<file path="src/rtl/if_fetch_pkg.sv">
// Shared fetch-stage definitions: reset level, bus widths, IF state encoding.
package if_fetch_pkg;

  localparam logic        RST_ENABLE    = 1'b1;
  localparam int          INST_ADDR_W   = 32;
  localparam int          INST_W        = 32;
  localparam logic [31:0] ZERO_WORD     = 32'h0000_0000;

  // Bytes per instruction (RV32I, no compressed) and the counter width that
  // holds 0..IF_INST_BYTES inclusive.
  localparam int          IF_INST_BYTES = 4;
  localparam int          CNT_W         = 3;

  typedef enum logic {
    IF_FETCH = 1'b0,
    IF_HOLD  = 1'b1
  } if_state_e;

endpackage

</file>
<file path="src/rtl/if_byte_asm.sv">
// Collects returning memory bytes into one little-endian instruction word.
// word_next already includes a byte captured this cycle, so the fetch FSM can
// deliver on the same edge the last byte lands.
module if_byte_asm
  import if_fetch_pkg::*;
(
  input  logic              clk,
  input  logic              rst,
  input  logic              clear,     // delivery or flush restarts collection
  input  logic              flush,     // arms the one-cycle discard
  input  logic              pending,   // a granted byte returns this cycle
  input  logic [7:0]        rdata,
  output logic              done_next, // final byte is captured this cycle
  output logic [INST_W-1:0] word_next
);

  logic [CNT_W-1:0]                recv_cnt;
  logic                            discard;
  logic                            capture;
  logic [IF_INST_BYTES-1:0][7:0]   bytes_q;
  logic [IF_INST_BYTES-1:0][7:0]   bytes_d;

  // A byte from a grant issued before a flush must not land in the new word.
  assign capture   = pending && !discard && (recv_cnt < CNT_W'(IF_INST_BYTES));
  assign done_next = capture && (recv_cnt == CNT_W'(IF_INST_BYTES - 1));
  assign word_next = bytes_d;

  // Merge the incoming byte into its little-endian lane.
  always_comb begin
    bytes_d = bytes_q;
    if (capture) bytes_d[recv_cnt[1:0]] = rdata;
  end

  // Byte storage, receive counter and discard flag.
  always_ff @(posedge clk) begin
    if (rst == RST_ENABLE) begin
      recv_cnt <= '0;
      discard  <= 1'b0;
      bytes_q  <= '0;
    end else begin
      discard <= flush;
      bytes_q <= bytes_d;
      if (clear)        recv_cnt <= '0;
      else if (capture) recv_cnt <= recv_cnt + CNT_W'(1);
    end
  end

endmodule

</file>
<file path="src/rtl/if_fetch.sv">
// Instruction fetch: owns the PC, streams instruction bytes over the shared
// byte-wide memory port and hands whole words to IF/ID as one-cycle pulses.
module if_fetch
  import if_fetch_pkg::*;
#(
  parameter logic [INST_ADDR_W-1:0] RESET_PC   = 32'h0000_0000,
  parameter int                     INST_BYTES = IF_INST_BYTES
)(
  input  logic                   clk,
  input  logic                   rst,
  input  logic                   stall_i,
  input  logic                   flush_i,
  input  logic [INST_ADDR_W-1:0] flush_target_i,
  output logic                   mem_req_o,
  output logic [INST_ADDR_W-1:0] mem_addr_o,
  input  logic                   mem_grant_i,
  input  logic [7:0]             mem_rdata_i,
  output logic                   get_inst_o,
  output logic [INST_ADDR_W-1:0] if_pc_o,
  output logic [INST_W-1:0]      if_inst_o
);

  if_state_e              state;
  logic [INST_ADDR_W-1:0] fetch_pc;
  logic [CNT_W-1:0]       issue_cnt;
  logic                   pending;
  logic                   issue;
  logic                   deliver;
  logic                   done_next;
  logic [INST_W-1:0]      word_next;

  // Request bytes until all of them are issued; never while holding a word.
  // Address is formed in 32 bits so it wraps instead of carrying anywhere.
  assign mem_req_o  = (rst != RST_ENABLE) && (state == IF_FETCH) &&
                      (issue_cnt < CNT_W'(INST_BYTES));
  assign mem_addr_o = (rst == RST_ENABLE) ? ZERO_WORD
                                          : fetch_pc + INST_ADDR_W'(issue_cnt);
  assign issue      = mem_req_o && mem_grant_i;

  // Flush beats both stall and a word completing in the same cycle.
  assign deliver = !flush_i && !stall_i && ((state == IF_HOLD) || done_next);

  if_byte_asm u_asm (
    .clk       (clk),
    .rst       (rst),
    .clear     (flush_i || deliver),
    .flush     (flush_i),
    .pending   (pending),
    .rdata     (mem_rdata_i),
    .done_next (done_next),
    .word_next (word_next)
  );

  // Fetch FSM: PC, issue counter, in-flight flag and registered IF/ID outputs.
  always_ff @(posedge clk) begin
    if (rst == RST_ENABLE) begin
      state      <= IF_FETCH;
      fetch_pc   <= RESET_PC;
      issue_cnt  <= '0;
      pending    <= 1'b0;
      get_inst_o <= 1'b0;
      if_pc_o    <= ZERO_WORD;
      if_inst_o  <= ZERO_WORD;
    end else begin
      pending    <= issue;
      get_inst_o <= deliver;
      if (flush_i) begin
        state     <= IF_FETCH;
        fetch_pc  <= flush_target_i;
        issue_cnt <= '0;
      end else if (deliver) begin
        state     <= IF_FETCH;
        if_pc_o   <= fetch_pc;
        if_inst_o <= word_next;
        fetch_pc  <= fetch_pc + INST_ADDR_W'(INST_BYTES);
        issue_cnt <= '0;
      end else begin
        if (issue) issue_cnt <= issue_cnt + CNT_W'(1);
        if (done_next && stall_i) state <= IF_HOLD;
      end
    end
  end

endmodule

</file>
<file path="config.mk">
export PLATFORM = asap7
export DESIGN_NAME = if_fetch
export DESIGN_NICKNAME = d
export VERILOG_FILES = /design/src/rtl/if_fetch_pkg.sv /design/src/rtl/if_byte_asm.sv /design/src/rtl/if_fetch.sv
export SDC_FILE = /design/constraint.sdc
export NUM_CORES = 1
export LEC_CHECK = 0
export BUFFER_PORTS_ARGS = -buffer_cell BUFx2_ASAP7_75t_R
export CAP_MARGIN = 10
export CORE_MARGIN = 1
export CORE_UTILIZATION = 52
export CORNER = WC
export CTS_CLUSTER_SIZE = 24
export DETAILED_ROUTE_END_ITERATION = 12
export PLACE_DENSITY = 0.83
export SYNTH_ARGS = -nofsm -noshare
export SYNTH_HDL_FRONTEND = slang
export SYNTH_SLANG_ARGS = --single-unit
export TNS_END_PERCENT = 20
</file>
<file path="constraint.sdc">
# times in ps, capacitances in fF
create_clock -name clk -period 695 [get_ports clk]
set_input_delay 208.5 -clock clk [delete_from_list [all_inputs] [get_ports clk]]
set_output_delay 208.5 -clock clk [all_outputs]
set_load 10 [all_outputs]
</file>
==> flow_summary.yaml <==
status:
  status: "finished with violations"
  violations: "setup timing"
global_routing:
  grt_usage: 0.107
  grt_pass1_vias: 7453
  gr-total-overflow: 0
  grt_pass1_wl_um: 3670
  grt_max_degree: 58
drt:
  post_drt_via_cell_ratio: 7.35
  wirelength_um: 2400
  vias: 8281
  wire_per_inst_um: 2.13
  initialDrtViolationCount: 229
  drc_errors: 0
  ant_nets: 0
  dr.pass1.iters: 6
floorplanning:
  die_h_um: 16.5
  floorplan.rows: 53
  coreArea_um2: 206
  start_util: 0.529
  die_x_um: 16.5
  die_area_um2: 272
  pin_count: 143
power:
  leakage_nw: 1830
  cellPowerDensity_nw_per_um2: 3400
  finalPower_mw: 0.441
  peakVddDrop_mv: 1.54
hold_path:
  hp-class: "flop to flop"
  hold_start: "u_asm.bytes_q[22]"
timing:
  finalHoldViolations: 0
  max_freq_mhz: 1250
  setup_viol: 30
  slew_headroom: 0.304
  min_period_ps: 799
  fin_skew_ps: 7.98
  timing.final.crit_share: 1.15
  setup_ws_ps: -104
  slew_viol_final: 0
  tightestPinTransition_ps: 223
  rsz0062_at_grt: "true"
synth:
  synth_area_um2: 109
  syn_inst: 894
  synthSimpleGateAreaFrac: 0.249
  synth_warnings: 1
  synthDistinctLibCells: 34
  synth_comb_area_leader: "simple AND/OR/NAND/NOR gates"
  ys_seq_elements: 138
  yosysSeqAreaShare: 0.369
  synthFlopType: "DFFHQNx1"
  synth_compound_area_frac: 0.221
  syn-num-nets: 940
  synth_xor_area_frac: 0.0295
  synth_area_leaders: "DFFHQNx1 37%, BUFx2 8.1%, OA211x2 5.6%"
  syn_area_per_cell_um2: 0.122
  synth_fa_ha_area_frac: 0.00307
  async_flop_share: 0
  synth.largest_area_cell: "DFFHQNx1"
  yosysTopAreaCellShare: 0.369
finish:
  drive_gt1_frac: 0.416
  nets: 1054
  antenna_cells: 0
  area_growth_pct: 19.0
  final_cell_count_no_fill: 1127
  fillers: 953
  final_cell_mix: "170 x BUFx2, 138 x DFFHQNx1, 106 x INVx1, 63 x NAND2x1, 61 x NOR2x1"
  layout_commonest_cell: "BUFx2"
critical_path:
  cp_top_family: "simple AND/OR/NAND/NOR gates"
  slowest_stage: "DFFHQNx1"
  crit_required_ps: 487
  crit_path_frequent_cell: "OR4x1"
  max_stage_delay_ps: 94
  crit_path_end_kind: "primary output"
  crit_start: "fetch_pc[15]"
  reg2reg_slack_ps: 146
  crit_type: "flop to primary output"
  worst-path-buf-inv: 1
  r2r_start: "fetch_pc[2]"
  crit_fanout: 5
  path_cells: "OR4x1, OR5x1, OR4x1, OR3x1, AND3x2, BUFx6f"
  start_kind: "flop"
  cp_data_arrival_time_ps: 590
job:
  maxCapViolations: 0
place:
  routabilityCongestion: 0.649
  io_buffers: 142
  dp.cells: 1079
  dpl.hpwl_um: 1750
clock_network:
  clock_latency_ps: 126
  cts_buffer_depth: 2
  clkSinkCount: 138
  cts_hold_buf: 0
  htree_num_levels: 4
  cts_inserted_buffers: 17
  cts_tree: "done"
  clk_pin_slew_worst_paths_ps: 27
  cts_root_buf: "BUFx4"
[final cells by class]
| type | count | area [um2] | share of cell area |
|---|---|---|---|
| clock inverters | 13 | 3.53 | 0.0272 |
| well taps | 106 | 3.09 | 0.0238 |
| clock buffers | 19 | 4.01 | 0.0309 |
| multi-input cells | 521 | 55.1 | 0.424 |
| repair buffers | 221 | 19.1 | 0.147 |
| inverters | 109 | 4.83 | 0.0371 |
| flip-flops and latches | 138 | 40.2 | 0.310 |
[worst min-delay path: cells and delay by family, from the launching register on]
family / cells / cell delay [ps]
flops: 1 / 72
simple gates: 1 / 13
compound gates: 1 / 36
[final timing paths]
path | to | cells past startpoint
worst min register to register | u_asm.bytes_q[22] | 2
worst max register to register | fetch_pc[23] | 6
worst max-delay path | mem_addr_o[31] | 6
worst min-delay path | u_asm.bytes_q[22] | 2
[flip-flops by register name, indices dropped and copies added (netlist names)]
| signal | cells |
|---|---|
| state | 1 |
| if_pc_o | 32 |
| u_asm.recv_cnt | 3 |
| fetch_pc | 32 |
| pending | 1 |
| u_asm.bytes_q | 32 |
| get_inst_o | 1 |
| issue_cnt | 3 |
| u_asm.discard | 1 |
| if_inst_o | 32 |
[Yosys cell counts (2+ instances only)]
| master | n |
|---|---|
| DFFHQNx1 | 138 |
| BUFx2 | 122 |
| INVx1 | 109 |
| NAND2x1 | 63 |
| NOR2x1 | 61 |
| AND2x2 | 54 |
| OA211x2 | 52 |
| AO21x1 | 40 |
| OR3x1 | 36 |
| OR4x1 | 28 |
| AOI211x1 | 26 |
| AND3x1 | 24 |
| OA21x2 | 23 |
| OAI21x1 | 18 |
| AO32x1 | 16 |
| XNOR2x2 | 14 |
| OR2x2 | 13 |
| AND5x1 | 8 |
| OR5x1 | 8 |
| AO221x1 | 7 |
| AOI21x1 | 7 |
| AO22x1 | 6 |
| XOR2x2 | 5 |
| OA31x2 | 3 |
| AND4x1 | 2 |
| BUFx3 | 2 |
| NOR3x1 | 2 |
[kinds of logic (layout without fill, tap and decap cells)]
| family | Yosys count | count (layout) |
|---|---|---|
| compound gates | 200 | 200 |
| xor+xnor | 20 | 20 |
| fa+ha+maj | 2 | 2 |
| buf+inv | 235 | 362 |
| flops | 138 | 138 |
| simple gates | 299 | 299 |
[what timing repair did]
action / in CTS / in global routing
setup buffers: 7 / 9
pin swaps: 17 / 16
resized for setup: 98 / 10
setup endpoints to repair: 30 / 30
hold endpoints to repair: 0 / 0
[metrics by stage]
stage	TNS, ps	worst slack [ps]	cell area [um2]	hold slack, ps	util
3_5_place_dp	0	10.9	118	99.0	0.573
2_1_floorplan	-74.1	-6.66	109	95.1	-
3_3_place_gp	0	16.6	118	97.9	0.573
4_1_cts	-2106	-104	129	99.6	0.625
6_report	-2125	-104	130	99.5	0.630
5_1_grt	-2647	-117	130	102	0.630
[power by group]
group | internal (mW) | switching, mW
Clock | 0.108 | 0.0915
Combinational | 0.0203 | 0.0271
Sequential | 0.189 | 0.00355
[metal layers]
layer / GRT usage / wire [um]
M7: 0.000426 / 0
M6: 0.000236 / 0
M5: 0.0310 / 89
M4: 0.0380 / 313
M3: 0.215 / 1180
M2: 0.236 / 817
No activity file was read; power rests on OpenSTA's default activity.
